$ cat src/rtl/tile_move_sequencer_if.sv
// Move-request handshake between a requester and the tile move sequencer.
// The requester drives valid/dir and the sequencer answers with ready.
interface tile_move_sequencer_if;
    logic       req_valid;
    logic [1:0] req_dir;
    logic       req_ready;

    modport master (
        output req_valid,
        output req_dir,
        input  req_ready
    );

    modport slave (
        input  req_valid,
        input  req_dir,
        output req_ready
    );
endinterface

$ cat src/rtl/tile_move_sequencer.sv
// Queues requested moves of the 3x3 puzzle's empty space, checks each for legality,
// and issues legal moves to the tile datapath until it reports the puzzle solved.
module tile_move_sequencer #(
    parameter int unsigned DEPTH     = 4,
    parameter logic [3:0]  START_LOC = 4'b1010
) (
    input  logic                        clk,
    input  logic                        reset,
    tile_move_sequencer_if.slave        req,
    input  logic                        dp_ready,
    input  logic                        solved,
    output logic                        move_en,
    output logic [1:0]                  move_dir,
    output logic                        rej_valid,
    output logic [3:0]                  space_loc,
    output logic [9:0]                  move_count,
    output logic                        done
);

    localparam int unsigned AW = $clog2(DEPTH);
    localparam logic [AW:0] FULL_COUNT = DEPTH[AW:0];

    typedef enum logic {
        ST_RUN,
        ST_SOLVED
    } state_t;

    typedef enum logic [1:0] {
        DIR_LEFT  = 2'b00,
        DIR_RIGHT = 2'b01,
        DIR_UP    = 2'b10,
        DIR_DOWN  = 2'b11
    } dir_t;

    state_t        state;
    state_t        state_next;

    logic [1:0]    mem [DEPTH];
    logic [AW-1:0] wr_ptr;
    logic [AW-1:0] rd_ptr;
    logic [AW:0]   count;
    logic          full;
    logic          empty;
    logic          push;
    logic          pop;
    logic          flush;

    logic [1:0]    head;
    logic [1:0]    row;
    logic [1:0]    col;
    logic          in_bounds;
    logic          legal;
    logic [3:0]    next_loc;
    logic          has_last;
    logic [1:0]    last_dir;

    assign full  = (count == FULL_COUNT);
    assign empty = (count == '0);
    assign push  = req.req_valid && req.req_ready;
    assign head  = mem[rd_ptr];
    assign row   = space_loc[3:2];
    assign col   = space_loc[1:0];

    always_ff @(posedge clk) begin
        if (reset) state <= ST_RUN;
        else       state <= state_next;
    end

    // Solving is only recognised on a quiet edge so an in-flight move is never lost.
    always_comb begin
        state_next    = state;
        req.req_ready = 1'b0;
        pop           = 1'b0;
        flush         = 1'b0;
        done          = 1'b0;
        case (state)
            ST_RUN: begin
                req.req_ready = !full;
                pop           = !empty && dp_ready;
                if (solved && !move_en && !pop) begin
                    state_next = ST_SOLVED;
                    flush      = 1'b1;
                end
            end
            ST_SOLVED: begin
                done = 1'b1;
            end
            default: begin
                state_next = ST_RUN;
            end
        endcase
    end

    always_ff @(posedge clk) begin
        if (push) mem[wr_ptr] <= req.req_dir;
    end

    always_ff @(posedge clk) begin
        if (reset || flush) begin
            wr_ptr <= '0;
            rd_ptr <= '0;
            count  <= '0;
        end else begin
            if (push) wr_ptr <= wr_ptr + 1'b1;
            if (pop)  rd_ptr <= rd_ptr + 1'b1;
            case ({push, pop})
                2'b10:   count <= count + 1'b1;
                2'b01:   count <= count - 1'b1;
                default: count <= count;
            endcase
        end
    end

    always_comb begin
        in_bounds = 1'b0;
        next_loc  = space_loc;
        case (dir_t'(head))
            DIR_LEFT: begin
                in_bounds = (col != 2'd0);
                next_loc  = {row, col - 2'd1};
            end
            DIR_RIGHT: begin
                in_bounds = (col < 2'd2);
                next_loc  = {row, col + 2'd1};
            end
            DIR_UP: begin
                in_bounds = (row != 2'd0);
                next_loc  = {row - 2'd1, col};
            end
            DIR_DOWN: begin
                in_bounds = (row < 2'd2);
                next_loc  = {row + 2'd1, col};
            end
            default: begin
                in_bounds = 1'b0;
                next_loc  = space_loc;
            end
        endcase
    end

    // Opposite directions differ only in bit 0, so undoing the last move is head == last ^ 1.
    assign legal = in_bounds && !(has_last && (head == (last_dir ^ 2'b01)));

    always_ff @(posedge clk) begin
        if (reset) begin
            move_en    <= 1'b0;
            move_dir   <= 2'b00;
            rej_valid  <= 1'b0;
            space_loc  <= START_LOC;
            move_count <= '0;
            has_last   <= 1'b0;
            last_dir   <= 2'b00;
        end else begin
            move_en   <= pop && legal;
            rej_valid <= pop && !legal;
            if (pop && legal) begin
                move_dir  <= head;
                space_loc <= next_loc;
                last_dir  <= head;
                has_last  <= 1'b1;
                if (move_count != '1) move_count <= move_count + 1'b1;
            end
        end
    end

endmodule
$ cat src/flat_wrapper.sv
// flat-port wrapper written by rule: the top's interface ports become plain ports
module tile_move_sequencer_flat 
#(
    parameter int unsigned DEPTH     = 4,
    parameter logic [3:0]  START_LOC = 4'b1010
)
  (clk, reset, dp_ready, solved, move_en, move_dir, rej_valid, space_loc, move_count, done, req_req_valid, req_req_dir, req_req_ready);
  tile_move_sequencer_if req_i ();
  input  logic clk;
  input  logic reset;
  input  logic dp_ready;
  input  logic solved;
  output logic move_en;
  output logic [1:0] move_dir;
  output logic rej_valid;
  output logic [3:0] space_loc;
  output logic [9:0] move_count;
  output logic done;
  input wire logic [$bits(req_i.req_valid)-1:0] req_req_valid;
  input wire logic [$bits(req_i.req_dir)-1:0] req_req_dir;
  output wire logic [$bits(req_i.req_ready)-1:0] req_req_ready;
  assign req_i.req_valid = req_req_valid;
  assign req_i.req_dir = req_req_dir;
  assign req_req_ready = req_i.req_ready;
  tile_move_sequencer #(.DEPTH(DEPTH), .START_LOC(START_LOC)) u_core (.clk(clk), .reset(reset), .req(req_i), .dp_ready(dp_ready), .solved(solved), .move_en(move_en), .move_dir(move_dir), .rej_valid(rej_valid), .space_loc(space_loc), .move_count(move_count), .done(done));
endmodule
$ cat config.mk
export PLATFORM = asap7
export DESIGN_NAME = tile_move_sequencer_flat
export DESIGN_NICKNAME = d
export VERILOG_FILES = /design/src/rtl/tile_move_sequencer_if.sv /design/src/rtl/tile_move_sequencer.sv /design/src/flat_wrapper.sv
export SDC_FILE = /design/constraint.sdc
export NUM_CORES = 1
export LEC_CHECK = 0
export BUFFER_PORTS_ARGS = -buffer_cell BUFx2_ASAP7_75t_R
export CAP_MARGIN = 10
export CORE_AREA = 1.2 1.2 7.3 10.5
export CORNER = TC
export DETAILED_ROUTE_END_ITERATION = 8
export DIE_AREA = 0 0 8.5 11.7
export GPL_TIMING_DRIVEN = 0
export PLACE_DENSITY = 0.82
export REMOVE_ABC_BUFFERS = 1
export SETUP_SLACK_MARGIN = 15.0
export SYNTH_ARGS = -nofsm -noshare
export SYNTH_HDL_FRONTEND = slang
export SYNTH_SLANG_ARGS = --single-unit
$ cat constraint.sdc
# times in ps, capacitances in fF
create_clock -name clk -period 320 [get_ports clk]
set_input_delay 48 -clock clk [delete_from_list [all_inputs] [get_ports clk]]
set_output_delay 48 -clock clk [all_outputs]
set_load 3 [all_outputs]
Yosys cells after proc, flatten, opt, wreduce, memory -nomap -nowiden

Memories as Yosys holds them, arrays and structs flattened. A register that Yosys moved wholly into a read port is not among the register bits.
Cells that the tools add are included.

RAM bits: 8
Register bits: 27
Memories kept: 1
Logic and storage cells: 72
Output and inout bits: 20

$lt $le $gt $ge: 2
Equal/unequal tests: 8
Bitwise operators: 5
Add/sub/neg operators: 9
Reduce and logical (&&, ||, !) cells: 23
Mux-type cells: 13

Memories:

| memory     | words | bits a word | rd ports | clocked after memory_dff | write ports | line                      | text |
|---|---|---|---|---|---|---|---|
| u_core.mem | 4     | 2           | 1        | 1                        | 1           | tile_move_sequencer.sv:38 | `logic [1:0] mem [DEPTH];` |

Operator list:

| cell                                                 | number |
|---|---|
| one-hot mux 4 bit (4 select lines)                   | 1 |
| adder 10 x 1 -> 10 bit (second input constant)       | 1 |
| != test 10 bit (second input constant)               | 1 |
| adder 2 x 1 -> 2 bit (second input constant)         | 4 |
| logical AND 1 bit                                    | 8 |
| two-way mux 1 bit                                    | 8 |
| equality test 2 bit (second input constant)          | 3 |
| zero test 1 bit                                      | 6 |
| one-hot mux 3 bit (2 select lines)                   | 1 |
| AND reduction 3 bit                                  | 2 |
| nonzero test 2 bit                                   | 3 |
| inverter 1 bit                                       | 5 |
| equality test 2 x 1 -> 1 bit (second input constant) | 2 |
| < comparator 2 bit (second input constant)           | 2 |
| two-way mux 2 bit                                    | 2 |
| one-hot mux 1 bit (4 select lines)                   | 1 |
| subtractor 2 x 1 -> 2 bit (second input constant)    | 2 |
| adder 3 x 1 -> 3 bit (second input constant)         | 1 |
| equality test 3 bit (second input constant)          | 1 |
| zero test 3 bit                                      | 1 |
| subtractor 3 x 1 -> 3 bit (second input constant)    | 1 |
| equality test 2 bit                                  | 1 |
| zero test 2 bit                                      | 1 |
| AND reduction 2 bit                                  | 1 |
| logical OR 1 bit                                     | 1 |

Depth between registers and ports, before layout

Gate-level depths: netlist of the first run.

Word-level depth: 9
Depth in mapped cells: 8
Mapped depth without buffers: 7

Least setup slack after synthesis of the first run

No wires, ideal clock.

Kind: reg-to-reg
Start point: reg u_core.move_count[1]
End point: reg u_core.move_count[7]
Stages on the path, launching flop included: 9
Buffers on the path: 1
Data arrival time: 306.9 ps
Path slack: -7.1 ps
Library setup time: 20.2 ps
Required time: 299.8 ps
Period minus slack after synthesis: 327.1 ps
Cell sequence: DFFHQNx1 -> OR4x1 -> OR4x1 -> OR4x1 -> AND2x2 -> AND4x2 -> BUFx12f -> NAND3x1 -> AND3x2

Longest elaborated chain between the ends: 2
Elaborated cells on any way between the ends: 3

Ends and longest elaborated chain:

| element                                                                        | line                       | text |
|---|---|---|
| from (decl)                                                                    | tile_move_sequencer.sv:16  | `output logic [9:0] move_count,` |
| from (signal assigned)                                                         | tile_move_sequencer.sv:161 | `if (move_count != '1) move_count <= move_count + 1'b1;` |
| parallel branches: the longest is 2 deep, another holds adder 10 x 1 -> 10 bit | -                          |  |

Parallel ways; which one is timed is not known.
A chain may end at the register's enable or synchronous reset.

==> out/metrics.cfg, run 1 <==
[status]
status=complete, but fails checks
violations=setup timing

[setup_path]
startpoint_type=register
r2r_cells=7
endpoint_kind=register
crit_family=compound AO/OA/AOI/OAI gates
critical_path_class=reg2reg
cp.arrival_ps=366
crit_buf_inv=2
worstPathRequired_ps=362
r2r_end=u_core.move_count[0]
reg2reg_slack_ps=-3
max_stage_delay_ps=72
worst-path-max-fanout=7
cp_slowest_cell=DFFHQNx1
critical_path.cell_chain=INVx2, AO211x2, AO21x1, AO221x1, AND4x2, BUFx3, OA21x2

[power_and_ir_drop]
p_per_area_nw_per_um2=11200
ir_drop_v=0.00239
leakagePower_nw=29.9

[drt]
wl_um=450
route.m4.wl_um=39
wl_per_cell_um=1.39
top_layer=M5
drt-initial-drc-count=46
wl_m3_um=245
vias_per_cell=6.05
wl_m2_um=150
drt-pass1-iter-count=4
vias=1953
drc=0
antenna_left=0

[floorplan]
fp.dieW_um=8.50
io_pins=27
die_area_um2=99.5
num_rows=33
start_util_pct=52.0
die_h_um=11.7
core_um2=53.9

[run]
drv_cap=0

[timing]
tns_ps=-3.34
hold_ws_ps=15.4
max_freq_mhz=3090
fin_crit_sh_pct=101
setup_viol=1
drv_slew=0
fin_ws_ps=-3.34
max_slew.worst_pin.slew_ps=127
fin_crit_ps=323
relSlewSlack_pct=60.3
hold_viol=0
fin_skew_ps=4.83
rsz0062_at_grt=true

[worst_hold_path]
hp-class=in2reg
holdPathEnd=u_core.has_last
hold_path_depth=2
hold_path_startpoint=reset

[cells_and_area]
multi_input_area_um2=15.6
nFillCells=298
fin_nets=263
fin_util_pct=61.5
syn_to_final_growth_pct=18.3
final_layout_size_suffix_gt1_share_pct=35.8
regArea_um2=10.8
final_area_um2=33.1
n_antenna_cell=0

[placed_design]
place.port_buffers=26
post-place-ws_ps=-24.2
hpwlAfterDp_um=344
gp_congestion=0.485
placed_area_um2=31.3

[clock_tree]
cts_inserted_buffers=5
clock_latency_ps=53
path_clk_slew_ps=33
clockBufferDepth=2
h-tree-depth=2
cts_root_buffer=BUFx2
tritoncts=done
cts.sinks=37

[grt]
grt_max_degree=18
grt_usage_pct=6.07
gr-total-overflow=0
grt_pass1_vias=1943
grt_pass1_wl_um=783

[synthesis]
synth_top_area_share_pct=38.5
yosysTopAreaCell=DFFHQNx1
ys_seq_area_share_pct=38.5
synth_area_leaders=DFFHQNx1 39%, AO21x1 7.2%, AND3x1 5.6%
syn_inst=218
synthArstFlopShare_pct=0
ys.flop_type=DFFHQNx1
ys_seq_elements=37
yosys_warnings=1
synthesis.area_per_instance_um2=0.129
synthTopCellsByCount=37 x DFFHQNx1, 28 x INVx1, 23 x AO21x1, 18 x AND3x1, 16 x AND2x2
synth_cell_types=28
synth.cell_area_um2=28.0
yosysMostFrequentCell=DFFHQNx1

==> how the worst max path moves through the flow <==
stage	endpoint	slack (ps)	cells past startpoint
2_1_floorplan	u_core.move_count[6]	-8	7
3_3_place_gp	u_core.move_count[6]	-22	7
5_1_grt	u_core.move_count[0]	-13	8
6_report	u_core.move_count[0]	-3	7
3_5_place_dp	u_core.move_count[7]	-24	7
4_1_cts	u_core.move_count[0]	-1	7
==> through the flow <==
stage	instances	power [mW]
after global routing	323	0.382
final	323	0.371
after CTS	323	0.372
after global placement	305	0.281
after floorplan	213	0.269
after detailed placement	305	0.282
==> logic make-up (layout without fill, tap and decap cells) <==
group	Yosys count	after routing	synth area share, %
xor gates and xnor gates	6	6	3.43
AOI/OAI and AO/OA	52	52	21.0
and+or+nand+nor	89	90	30.5
DFF	37	37	38.5
buffers and inverters	34	72	6.56
==> metal layers <==
layer,vias up,GRT usage (%)
M1,820,-
M2,1033,11.2
M3,80,13.6
M4,20,2.41
M5,0,2.07
M6,0,0
M7,-,0
==> state kept, by name, indices dropped and copies added, names as in the netlist, named ones only <==
| name | count |
|---|---|
| u_core.move_en | 1 |
| u_core.move_count | 10 |
| u_core.state | 1 |
| u_core.space_loc | 4 |
| u_core.mem | 8 |
| u_core.count | 3 |
| u_core.has_last | 1 |
| u_core.move_dir | 2 |
| u_core.rd_ptr | 2 |
| u_core.rej_valid | 1 |
| u_core.wr_ptr | 2 |
==> worst register-to-register path: stages, from the launching register on <==
cell,delay (ps)
DFFHQNx1,72
INVx2,28
AO211x2,39
AO21x1,27
AO221x1,40
AND4x2,58
BUFx3,29
OA21x2,20
==> what timing repair did <==
item,CTS,global route
resized for setup,3,2
setup buffers,9,0
pin swaps,17,4
cloned,1,0
hold buffers,0,0
endpoints found under the setup margin,16,17
hold endpoints to repair,0,0
==> final cells by class <==
cell class | instances | area share [%]
clock buffer | 8 | 2.55
multi-input combinational | 148 | 46.9
timing repair buffer | 35 | 8.27
tap | 66 | 5.81
inverter | 29 | 3.87
sequential | 37 | 32.6
==> cell usage in the layout (no fill, tap or decap), types with 5 or more instances in the layout <==
cell type	n
DFFHQNx1	37
BUFx2	32
INVx1	28
AO21x1	22
AND3x1	18
AND2x2	16
NAND2x1	14
OA21x2	14
NOR2x1	12
OR3x1	8
BUFx3	8
XNOR2x2	5
==> power breakdown <==
group          switching (mW)  total [mW]  internal (mW)  leakage, nW
clock                  0.0443      0.0893         0.0450         1.02
sequential             0.0134       0.177          0.163         8.16
combinational          0.0524       0.105         0.0522         20.7
total                   0.110       0.371          0.260         29.9
Power figures use the tool's default switching activity.
==> inputs of run 2 (changes only) <==
PLACE_DENSITY = 0.76   (was 0.82)
SKIP_LAST_GASP = 1   (was not set)
==> run 2 against run 1 <==
The run now ends clean. Critical endpoint is now u_core.move_count[5]. Final cell count is 0.93% higher. First-iteration DRC count is 30% lower. Count of clock-buffer cells in the layout is 2 lower. Critical path type unchanged. Sequential share of layout area is 0.26 points lower. Cell area is 0.79% higher. Core utilization is 0.49 points higher. Global-route usage is 0.22 points higher. Worst hold slack worse by 0.19 ps. Routed wire length is 2.7% higher. Combinational power hardly changed. Critical path depth stayed put.
==> out/metrics.cfg, run 2 (synthesis results as in run 1) <==
[floorplan]
fp.dieW_um=8.50
die_h_um=11.7
start_util_pct=52.0
io_pins=27
core_um2=53.9
die_area_um2=99.5
num_rows=33

[setup_path]
cp_slowest_cell=DFFHQNx1
worstPathRequired_ps=363
crit_family=compound AO/OA/AOI/OAI gates
critical_path_class=reg2reg
reg2reg_slack_ps=3
critical_path.cell_chain=INVx2, AO211x2, AO21x1, AO221x1, AND4x2, AND4x1, AO21x1
r2r_cells=7
crit_top_cell=AO21x1
critPathCapture=u_core.move_count[5]
max_stage_delay_ps=72
r2r_end=u_core.move_count[5]
cp.arrival_ps=360
startpoint_type=register
endpoint_kind=register
crit_buf_inv=1
worst-path-max-fanout=6
crit_cells=7

[grt]
grt_pass1_vias=1948
grt_pass1_wl_um=806
grt_usage_pct=6.29
grt_max_degree=18
gr-total-overflow=0

[timing]
relSlewSlack_pct=60.7
fin_crit_sh_pct=99.1
rsz0062_at_grt=true
drv_slew=0
hold_viol=0
fin_crit_ps=317
tns_ps=0
max_slew.worst_pin.slew_ps=126
setup_viol=0
max_freq_mhz=3150
fin_skew_ps=5.47

[clock_tree]
cts.sinks=37
clock_latency_ps=53
h-tree-depth=2
cts_inserted_buffers=5
postCtsHoldBufs=0
tritoncts=done
clockBufferDepth=2
path_clk_slew_ps=35
cts_root_buffer=BUFx2

[power_and_ir_drop]
total_power_uw=360
ir_drop_v=0.00178
leakagePower_nw=30.7
p_per_area_nw_per_um2=10800

[cells_and_area]
syn_to_final_growth_pct=19.2
final_common_cell=DFFHQNx1
largest_register_ffs=10
top_regs=u_core.move_count x10, u_core.mem x8, u_core.space_loc x4
layout_common_cells=37 x DFFHQNx1, 31 x BUFx2, 28 x INVx1
fin_util_pct=62.0
largest-register=u_core.move_count
final_area_um2=33.4
n_antenna_cell=0
fin_nets=267
final_layout_size_suffix_gt1_share_pct=36.5

[drt]
drc=0
vias_per_cell=5.99
drt-pass1-iter-count=3
wl_per_cell_um=1.42
antenna_left=0
vias=1954
drt-initial-drc-count=32
wl_um=462

[placed_design]
place.port_buffers=26
gp_congestion=0.485
placed_area_um2=31.3
hpwlAfterDp_um=343

[status]
status=finished clean

[run]
drv_cap=0

[worst_hold_path]
hp-class=in2reg

run 2: timing repair:
item / CTS / global route
pin swaps: 16 / 6
resized for setup: 3 / 2
setup buffers: 12 / 1
hold endpoints to repair: 0 / 0
gates cloned: 1 / 0
setup endpoints to repair: 16 / 16
run 2: final cells by class:
type	count	area, um^2
clock buffer	6	0.569
tap	66	1.92
clock inverter	1	0.0729
multi-input combinational	148	15.6
inverter	29	1.28
fill	321	20.5
sequential	37	10.8
timing repair buffer	39	3.21
run 2: worst min path at each step:
stage	slack (ps)	from	to	depth (start not counted)
3_3_place_gp	58	u_core.has_last	u_core.has_last	1
5_1_grt	12	req_req_dir[0]	u_core.mem[1][0]	2
6_report	15	req_req_dir[0]	u_core.mem[1][0]	2
4_1_cts	14	reset	u_core.has_last	2
2_1_floorplan	43	reset	u_core.has_last	1
3_5_place_dp	58	u_core.has_last	u_core.has_last	1
run 2: power by group:
part	switching, mW	internal, mW
sequential	0.0134	0.163
combinational	0.0529	0.0547
clock	0.0451	0.0303
total	0.111	0.248
run 2: layer usage:
metal,global-route usage [%],wire [um],up-vias
M1,-,-,827
M2,11.6,155,1035
M3,14.2,254,72
M4,2.49,38,20
M5,2.07,14,0
M6,0,0,0
M7,0,0,-
run 2: per-stage QoR:
| stage | std cells | worst slack (ps) | hold WS (ps) |
|---|---|---|---|
| floorplan | 213 | -7.69 | 42.7 |
| global placement | 305 | -25.6 | 58.1 |
| detailed placement | 305 | -26.8 | 58.3 |
| CTS | 325 | 1.25 | 13.5 |
| global route | 326 | -8.41 | 12.5 |
| finish | 326 | 3.01 | 15.2 |
run 2: worst reg2reg max path: stages (launching register included):
cell,delay (ps)
DFFHQNx1,72
INVx2,27
AO211x2,39
AO21x1,26
AO221x1,37
AND4x2,55
AND4x1,35
AO21x1,17
